===== src/rtl/sccb_target.sv =====
// SCCB responder: oversamples SIO_C/SIO_D, decodes 3-phase writes and 2-phase read
// transactions against an internal register file. Optional macro: SCCB_TARGET_AUTOINC_EN.
module sccb_target #(
    parameter logic [6:0] DEV_ID    = 7'h21,
    parameter int         REG_DEPTH = 16
) (
    input  logic       sccb_clk,
    input  logic       sccb_reset,
    input  logic       sio_c,
    input  logic       sio_d_in,
    output logic       sio_d_oe,
    output logic       wr_valid,
    output logic [7:0] wr_addr,
    output logic [7:0] wr_data,
    output logic       busy,
    input  logic [7:0] reg_rd_addr,
    output logic [7:0] reg_rd_data
);

    typedef enum logic [3:0] {
        S_IDLE, S_ID, S_ID_ACK, S_SUB, S_SUB_ACK,
        S_WDATA, S_WDATA_ACK, S_RDATA, S_RDATA_NA, S_IGNORE
    } state_t;

    state_t     state_q;
    logic [1:0] scl_sync_q, sda_sync_q;
    logic       scl_hist_q, sda_hist_q;
    logic [2:0] bit_cnt_q;
    logic       byte_done_q;
    logic [7:0] shift_q, tx_q, ptr_q;
    logic       rw_q;
    logic [7:0] regs_q [REG_DEPTH];
    logic [7:0] rd_ptr_byte;

    logic scl_s, sda_s, scl_rise, scl_fall, start_det, stop_det;

    assign scl_s     = scl_sync_q[1];
    assign sda_s     = sda_sync_q[1];
    assign scl_rise  =  scl_s & ~scl_hist_q;
    assign scl_fall  = ~scl_s &  scl_hist_q;
    assign start_det =  scl_s & scl_hist_q &  sda_hist_q & ~sda_s;
    assign stop_det  =  scl_s & scl_hist_q & ~sda_hist_q &  sda_s;

    // Out-of-range addresses match no entry and read as zero.
    function automatic logic [7:0] reg_lookup(input logic [7:0] addr);
        logic [7:0] v;
        v = 8'h00;
        for (int i = 0; i < REG_DEPTH; i++)
            if (addr == 8'(i)) v = regs_q[i];
        return v;
    endfunction

    // NOTE: give every always_comb output a default first so no latch is inferred.
    always_comb begin
        rd_ptr_byte = 8'h00;
        rd_ptr_byte = reg_lookup(ptr_q);
    end

    // Synchronizers reset low so a released bus never looks like a START.
    always_ff @(posedge sccb_clk or posedge sccb_reset) begin
        if (sccb_reset) begin
            scl_sync_q <= 2'b00;
            sda_sync_q <= 2'b00;
            scl_hist_q <= 1'b0;
            sda_hist_q <= 1'b0;
        end else begin
            // NOTE: sequential state uses non-blocking assignments only.
            scl_sync_q <= {scl_sync_q[0], sio_c};
            sda_sync_q <= {sda_sync_q[0], sio_d_in};
            scl_hist_q <= scl_sync_q[1];
            sda_hist_q <= sda_sync_q[1];
        end
    end

    always_ff @(posedge sccb_clk or posedge sccb_reset) begin
        if (sccb_reset) begin
            state_q     <= S_IDLE;
            bit_cnt_q   <= 3'd0;
            byte_done_q <= 1'b0;
            shift_q     <= 8'h00;
            tx_q        <= 8'h00;
            ptr_q       <= 8'h00;
            rw_q        <= 1'b0;
            sio_d_oe    <= 1'b0;
            busy        <= 1'b0;
            wr_valid    <= 1'b0;
            wr_addr     <= 8'h00;
            wr_data     <= 8'h00;
            // NOTE: the register file is small and must read zero after reset, so it is reset explicitly.
            for (int i = 0; i < REG_DEPTH; i++) regs_q[i] <= 8'h00;
        end else begin
            wr_valid <= 1'b0;
            if (start_det) begin
                state_q     <= S_ID;
                bit_cnt_q   <= 3'd0;
                byte_done_q <= 1'b0;
                sio_d_oe    <= 1'b0;
                busy        <= 1'b1;
            end else if (stop_det) begin
                state_q  <= S_IDLE;
                sio_d_oe <= 1'b0;
                busy     <= 1'b0;
            end else begin
                unique case (state_q)
                    S_ID, S_SUB, S_WDATA: begin
                        if (scl_rise) begin
                            shift_q   <= {shift_q[6:0], sda_s};
                            bit_cnt_q <= bit_cnt_q + 3'd1;
                            if (bit_cnt_q == 3'd7) byte_done_q <= 1'b1;
                        end else if (scl_fall && byte_done_q) begin
                            byte_done_q <= 1'b0;
                            bit_cnt_q   <= 3'd0;
                            if (state_q == S_ID) begin
                                if (shift_q[7:1] == DEV_ID) begin
                                    sio_d_oe <= 1'b1;
                                    rw_q     <= shift_q[0];
                                    state_q  <= S_ID_ACK;
                                end else begin
                                    sio_d_oe <= 1'b0;
                                    state_q  <= S_IGNORE;
                                end
                            end else if (state_q == S_SUB) begin
                                ptr_q    <= shift_q;
                                sio_d_oe <= 1'b1;
                                state_q  <= S_SUB_ACK;
                            end else begin
                                sio_d_oe <= 1'b1;
                                state_q  <= S_WDATA_ACK;
                                wr_valid <= 1'b1;
                                wr_addr  <= ptr_q;
                                wr_data  <= shift_q;
                                for (int i = 0; i < REG_DEPTH; i++)
                                    if (ptr_q == 8'(i)) regs_q[i] <= shift_q;
`ifdef SCCB_TARGET_AUTOINC_EN
                                ptr_q <= ptr_q + 8'd1;
`endif
                            end
                        end
                    end
                    S_ID_ACK: begin
                        if (scl_fall) begin
                            if (rw_q) begin
                                sio_d_oe  <= ~rd_ptr_byte[7];
                                tx_q      <= {rd_ptr_byte[6:0], 1'b0};
                                bit_cnt_q <= 3'd1;
                                state_q   <= S_RDATA;
                            end else begin
                                sio_d_oe <= 1'b0;
                                state_q  <= S_SUB;
                            end
                        end
                    end
                    S_SUB_ACK, S_WDATA_ACK: begin
                        if (scl_fall) begin
                            sio_d_oe <= 1'b0;
                            state_q  <= S_WDATA;
                        end
                    end
                    // bit_cnt_q counts bits already driven; wrap to 0 means all 8 are out.
                    S_RDATA: begin
                        if (scl_fall) begin
                            if (bit_cnt_q != 3'd0) begin
                                sio_d_oe  <= ~tx_q[7];
                                tx_q      <= {tx_q[6:0], 1'b0};
                                bit_cnt_q <= bit_cnt_q + 3'd1;
                            end else begin
                                sio_d_oe    <= 1'b0;
                                byte_done_q <= 1'b0;
                                state_q     <= S_RDATA_NA;
                            end
                        end
                    end
                    S_RDATA_NA: begin
                        if (scl_rise) begin
                            if (sda_s) begin
                                state_q <= S_IGNORE;
                            end else begin
                                byte_done_q <= 1'b1;
`ifdef SCCB_TARGET_AUTOINC_EN
                                ptr_q <= ptr_q + 8'd1;
`endif
                            end
                        end else if (scl_fall && byte_done_q) begin
                            sio_d_oe    <= ~rd_ptr_byte[7];
                            tx_q        <= {rd_ptr_byte[6:0], 1'b0};
                            bit_cnt_q   <= 3'd1;
                            byte_done_q <= 1'b0;
                            state_q     <= S_RDATA;
                        end
                    end
                    default: sio_d_oe <= 1'b0;
                endcase
            end
        end
    end

    always_ff @(posedge sccb_clk or posedge sccb_reset) begin
        if (sccb_reset) reg_rd_data <= 8'h00;
        else            reg_rd_data <= reg_lookup(reg_rd_addr);
    end

endmodule


===== config.mk =====
export PLATFORM = asap7
export DESIGN_NAME = sccb_target
export DESIGN_NICKNAME = d
export VERILOG_FILES = /design/src/rtl/sccb_target.sv
export SDC_FILE = /design/constraint.sdc
export NUM_CORES = 1
export LEC_CHECK = 0
export ABC_AREA = 1
export BUFFER_PORTS_ARGS = -buffer_cell BUFx4_ASAP7_75t_R
export CORE_ASPECT_RATIO = 2
export CORE_UTILIZATION = 38
export CORNER = TC
export CTS_CLUSTER_SIZE = 12
export DETAILED_ROUTE_END_ITERATION = 10
export HOLD_SLACK_MARGIN = 5.0
export REMOVE_ABC_BUFFERS = 1
export SLEW_MARGIN = 30
export SYNTH_ARGS = -nofsm -noshare
export SYNTH_HDL_FRONTEND = slang
export SYNTH_SLANG_ARGS = --single-unit

===== constraint.sdc =====
# times in ps, capacitances in fF
create_clock -name sccb_clk -period 540 [get_ports sccb_clk]
set_input_delay 54 -clock sccb_clk [delete_from_list [all_inputs] [get_ports sccb_clk]]
set_output_delay 54 -clock sccb_clk [all_outputs]
set_load 0.5 [all_outputs]

==> impl_metrics.csv, run 1 <==
group,metric,value,unit
placed_design,numPortBuffers,38,
routing,drtPass1Iterations,5,
cts,insertion_delay,85,ps
setup_path,crit_family,"simple AND/OR/NAND/NOR gates",
power_and_ir_drop,vdd_drop_max,0.00296,V
routing,wl,4.35,mm
routing,vias,11862,
timing,final-setup-viol-count,0,
setup_path,r2r_cells,11,
floorplanning,ios,39,
cts,cts_tree,"built",
cells_and_area,diodes,0,
cts,htreeDepth,4,
timing,period_needed,447,ps
grt,gr-usage-all-layers,9.79,%
logic_synthesis,synth_top_area_share,42.5,%
cells_and_area,final_nets,1504,
logic_synthesis,ys_seq_area_share,42.5,%
floorplanning,start_util,38.3,%
cts,cts.sinks,193,
setup_path,slowest_stage,"AND3x1",
setup_path,slowest_delay,77,ps
routing,initialDrtViolationCount,274,
cts,clk_pin_slew,15,ps
logic_synthesis,yosysWarnings,1,
status,status,"finished clean",
logic_synthesis,ys_ff_latch,193,
timing,max_freq,2240,MHz
grt,grt_pass1_vias,11000,
setup_path,crit_path_max_fanout,15,
cts,numCtsBuffers,17,
hold_path,worstHoldPathType,"input pin to register",
floorplanning,die_h,32.1,um
setup_path,worstPathArrival,505,ps
floorplanning,rows,111,
timing,slew_violations,0,
routing,ant_nets,0,
cts,clock_tree.root_cell,"BUFx8",
cts,clockBufferDepth,2,
logic_synthesis,avgSynthCellArea,0.135,um2
routing,routedWlPerCell,2.52,um
job,drv_cap,0,
power_and_ir_drop,powerDensity,5610,nW/um2
logic_synthesis,synthArstFlopShare,100,%
placed_design,placed_cells,1686,
floorplanning,die_w,17.1,um
cells_and_area,final_util,43.5,%
setup_path,r2r_end,"tx_q[2]",
hold_path,hold_depth,3,
timing,worstMarginPinSlew,230,ps
logic_synthesis,ys_top_cells_by_area,"DFFASRHQNx1 (42%), AO21x1 (10%), NOR2x1 (10%)",
grt,grt_pass1_wl,6.43,mm
cells_and_area,layout_commonest_cell,"AO21x1",
cells_and_area,syn_to_final_growth,13.6,%
grt,grt_max_degree,75,
logic_synthesis,syn_area,172,um2
hold_path,min_from,"sio_d_in",
floorplanning,core,450,um2
timing,hold_viol,0,
hold_path,holdPathEnd,"sda_sync_q[0]",
timing,skew,10.8,ps
setup_path,startpoint_type,"register",
routing,drc,0,
cts,cts_setup_buffers,0,
floorplanning,die_area,548,um2
cells_and_area,drive_above_1_share,14.8,%
cells_and_area,final_cells,1727,
setup_path,critPathCaptureType,"register",
power_and_ir_drop,power_leakage,0.157,uW
placed_design,dp_slack,100,ps
logic_synthesis,synth_cell_type_count,41,
setup_path,required,599,ps
logic_synthesis,yosys.area.top_type,"DFFASRHQNx1",
cts,post_cts_resized,0,
setup_path,critical_path_buf_inv_count,1,
setup_path,crit_chain,"NAND2x2 -> NOR2x2 -> AND3x1 -> AND2x2 -> INVx1 -> OA21x2 -> NAND3x1 -> AOI21x1 -> AOI21x1 -> OAI21x1 -> NAND2x1",
timing,fin_crit_sh,82.7,%
setup_path,timing.rr.start,"ptr_q[5]",
setup_path,path_common_cell,"AOI21x1",
timing,setup_slack,93.5,ps
logic_synthesis,synth_top_flop_cell,"DFFASRHQNx1",
cts,cts_hold_buffers,4,
placed_design,hpwl,3.30,mm
setup_path,path_class,"register to register",
grt,gr-total-overflow,0,
logic_synthesis,syn-instance-count,1280,
setup_path,ff2ff_setup_slack,93,ps
cells_and_area,final_cell_mix,"AO21x1 (204), NOR2x1 (198), DFFASRHQNx1 (193), TIEHIx1 (193), INVx1 (165)",
placed_design,gp_congestion,0.661,
routing,vias_per_cell,6.87,
timing,timing.slew.headroom,28.2,%
timing,rsz0062_at_grt,"no",
power by group:
part	total [uW]	internal [uW]	switching [uW]	leakage, uW
Combinational	357	129	228	0.119
Sequential	317	289	27.8	0.0276
Clock	423	237	186	0.0104
Total	1100	655	442	0.157
state kept, by name (all words and copies together) (netlist names):
signal / cells
wr_addr: 8
reg_rd_data: 8
scl_hist_q: 1
scl_sync_q: 2
sio_d_oe: 1
busy: 1
wr_data: 8
sda_hist_q: 1
tx_q: 7
ptr_q: 8
rw_q: 1
bit_cnt_q: 3
shift_q: 8
state_q: 4
sda_sync_q: 2
regs_q: 128
wr_valid: 1
byte_done_q: 1
metrics by stage:
stage          TNS [ps]  hold slack [ps]  total power, uW  cell area, um2
3_3_place_gp          0             47.0              670             187
5_1_grt               0             7.36             1130             196
6_report              0             12.2             1100             196
2_1_floorplan     -8163             43.6              600             176
3_5_place_dp          0             48.2              671             187
4_1_cts               0             7.87             1090             195
layout make-up:
cell class                      instances  area [um2]
Tie cell                              193        8.44
Tap cell                              222        6.47
Clock inverter                         13        1.87
Sequential cell                       193        73.2
Multi-Input combinational cell        853        86.2
Inverter                              181        8.40
Timing Repair Buffer                   53        5.41
Fill cell                            2244         254
Clock buffer                           19        5.69
logic make-up after synthesis:
logic type	share of synthesized area [%]
compound gates	20.9
xor+xnor	0.0931
buf+inv	7.46
flops	42.5
other cells	0.0254
simple gates	29.1
how the worst max path moves through the flow:
| stage | slack (ps) | cells after the start | from | endpoint |
|---|---|---|---|---|
| after detailed placement | 100 | 11 | state_q[0] | tx_q[1] |
| after CTS | 97 | 11 | state_q[0] | tx_q[1] |
| after global placement | 104 | 11 | state_q[0] | tx_q[1] |
| after global routing | 81 | 11 | state_q[0] | tx_q[1] |
| final | 93 | 11 | ptr_q[5] | tx_q[2] |
| after floorplan | -42 | 1 | sccb_reset | bit_cnt_q[0] |
worst register-to-register path, stage delays in order, from the launching register on:
cell	delay, ps
DFFASRHQNx1	75
NAND2x2	26
NOR2x2	47
AND3x1	83
AND2x2	62
INVx1	30
OA21x2	27
NAND3x1	20
AOI21x1	13
AOI21x1	15
OAI21x1	12
NAND2x1	13
layer usage:
metal / vias up / part of all wire [%] / routed length (um) / track usage (%)
M6: 2 / 0 / 0 / 0
M5: 2 / 5.2 / 225 / 3.81
M3: 557 / 59 / 2590 / 23.8
M2: 6774 / 30 / 1330 / 17.4
M1: 4412 / - / - / -
M7: - / 0.16 / 7 / 0.222
M4: 115 / 4.7 / 205 / 1.58
Yosys cell counts (11+ instances only):
cell type,count
AND2x4,14
BUFx2,24
OA22x2,12
AOI21x1,25
INVx1,166
BUFx3,22
OA21x2,47
AO21x1,204
OR3x1,28
NOR2x1,198
NAND3x1,54
NAND2x1,87
AND2x2,20
OAI21x1,45
NAND2x2,11
AND3x1,51
DFFASRHQNx1,193
Note: power is estimated with default switching activity, not from simulation.
==> run 2, diff against run 1 <==
- clock period: 540 -> 390 ps (I/O delays scaled with it)
==> impl_metrics.csv, run 2 (synthesis gave the netlist of run 1 again) <==
group,metric,value,unit
status,status,"finished clean",
cells_and_area,fin_area,200,um2
floorplanning,core,450,um2
cts,insertion_delay,86,ps
job,drv_cap,0,
grt,grt_max_degree,72,
routing,wl_m2,1.36,mm
setup_path,critPathCaptureType,"register",
cts,clk_pin_slew,16,ps
timing,worstMarginPinSlew,213,ps
floorplanning,ios,39,
placed_design,numPortBuffers,38,
timing,fin_crit_sh,96.0,%
cells_and_area,diodes,0,
setup_path,crit_path_max_fanout,7,
placed_design,dp_slack,6.10,ps
placed_design,gp_congestion,0.659,
floorplanning,die_h,32.1,um
cts,numCtsBuffers,17,
placed_design,hpwl,3.49,mm
timing,final-setup-viol-count,0,
timing,period_needed,374,ps
power_and_ir_drop,p_sw_share,39.7,%
timing,timing.slew.headroom,33.3,%
routing,initialDrtViolationCount,249,
cts,cts_tree,"built",
cells_and_area,syn_to_final_growth,16.2,%
cells_and_area,final_cell_mix,"AO21x1 (204), NOR2x1 (198), DFFASRHQNx1 (193), TIEHIx1 (193), INVx1 (165)",
power_and_ir_drop,p_switching,618,uW
cells_and_area,largest_register_ffs,128,
setup_path,path_class,"register to register",
floorplanning,die_w,17.1,um
setup_path,ff2ff_setup_slack,16,ps
grt,gr-usage-all-layers,10.1,%
routing,wl_m4,183,um
cells_and_area,fill_cells,2361,
setup_path,required,448,ps
routing,ant_nets,0,
grt,grt_pass1_vias,11093,
timing,max_freq,2670,MHz
setup_path,endpoint,"sio_d_oe",
routing,wl,4.52,mm
routing,drtPass1Iterations,4,
routing,routedWlPerCell,2.55,um
hold_path,worstHoldPathType,"input pin to asynchronous set/reset pin",
floorplanning,rows,111,
setup_path,worstPathArrival,432,ps
setup_path,r2r_cells,12,
floorplanning,die_area,548,um2
cts,clockBufferDepth,2,
routing,vias_per_cell,6.82,
setup_path,startpoint_type,"register",
grt,grt_pass1_wl,6.64,mm
placed_design,place_area,190,um2
routing,vias,12111,
cts,htreeDepth,4,
timing,hold_viol,0,
cells_and_area,layout_commonest_cell,"AO21x1",
timing,slew_violations,0,
power_and_ir_drop,vdd_drop_max,0.00419,V
cts,cts.sinks,193,
power_and_ir_drop,power_leakage,0.166,uW
power_and_ir_drop,clkPwrFrac,38.8,%
routing,drc,0,
setup_path,r2r_end,"sio_d_oe",
cts,clock_tree.root_cell,"BUFx8",
cells_and_area,top_register,"regs_q",
floorplanning,start_util,38.3,%
cts,post_cts_resized,0,
power_and_ir_drop,power_frac_seq,27.7,%
timing,rsz0062_at_grt,"no",
power_and_ir_drop,powerDensity,7780,nW/um2
setup_path,timing.rr.start,"ptr_q[6]",
cells_and_area,drive_above_1_share,17.4,%
setup_path,crit_start,"ptr_q[6]",
power_and_ir_drop,comb_power_share,33.5,%
power_and_ir_drop,p_int,939,uW
grt,gr-total-overflow,0,
timing,setup_slack,15.7,ps
timing,skew,11.6,ps
routing,wl_m3,2.79,mm
cells_and_area,final_nets,1552,
-- run 2: power by group through the flow --
stage | registers (uW) | clock network, uW | logic, uW
2_1_floorplan | 442 | 0 | 388
5_1_grt | 433 | 627 | 544
3_5_place_dp | 442 | 0 | 510
6_report | 431 | 605 | 522
3_3_place_gp | 441 | 0 | 509
4_1_cts | 433 | 610 | 514
-- run 2: worst min path at each step --
stage | from | cells after the start | end | slack [ps]
after floorplan | sio_c | 0 | scl_sync_q[0] | 29
after global placement | sda_sync_q[0] | 1 | sda_sync_q[1] | 47
after detailed placement | scl_sync_q[0] | 1 | scl_sync_q[1] | 47
after CTS | sccb_reset | 3 | regs_q[76] | 9
after global routing | sccb_reset | 4 | regs_q[68] | 11
final | sccb_reset | 4 | regs_q[76] | 15
-- run 2: area by class of cell --
class	count	area [um2]	share of cell area, %
tap	222	6.47	3.23
sequential	193	73.2	36.6
multi-input combinational	853	86.2	43.1
clock inverter	11	1.74	0.867
clock buffer	21	6.09	3.04
inverter	181	8.40	4.20
timing repair buffer	101	9.68	4.84
tie	193	8.44	4.22
-- run 2: routing by layer --
layer	share of wire, %	up-vias	global-route usage (%)
M4	4.0	78	1.13
M6	0	0	0
M3	62	488	25.5
M5	4.0	0	3.51
M7	0	-	0
M2	30	7037	17.9
M1	-	4508	-
-- run 2: metrics by stage --
stage	total power, uW	setup TNS [ps]	instances	hold slack [ps]	util, %
6_report	1560	0	1775	15.0	44.5
5_1_grt	1600	0	1775	10.7	44.5
4_1_cts	1560	0	1766	8.67	44.3
3_5_place_dp	952	0	1723	47.3	42.3
3_3_place_gp	950	0	1723	46.7	42.3
2_1_floorplan	831	-34544	1420	28.6	-
-- run 2: worst max-delay path: stages, from the launching register on --
cell and delay [ps]:
DFFASRHQNx1 69, NAND2x2 27, NOR2x2 27, NAND2x2 29, NOR2x2 33, INVx6 19, NOR2x1 11, OR5x1 50
OAI21x1 17, AOI21x1 13, OAI21x1 19, AOI21x1 13, OAI21x1 13
-- run 2: what timing repair did --
item,4_1_cts,5_1_grt
hold endpoints to repair,35,33
endpoints found under the setup margin,2,5
setup buffers,4,7
hold buffers,7,1
pin swaps,0,3
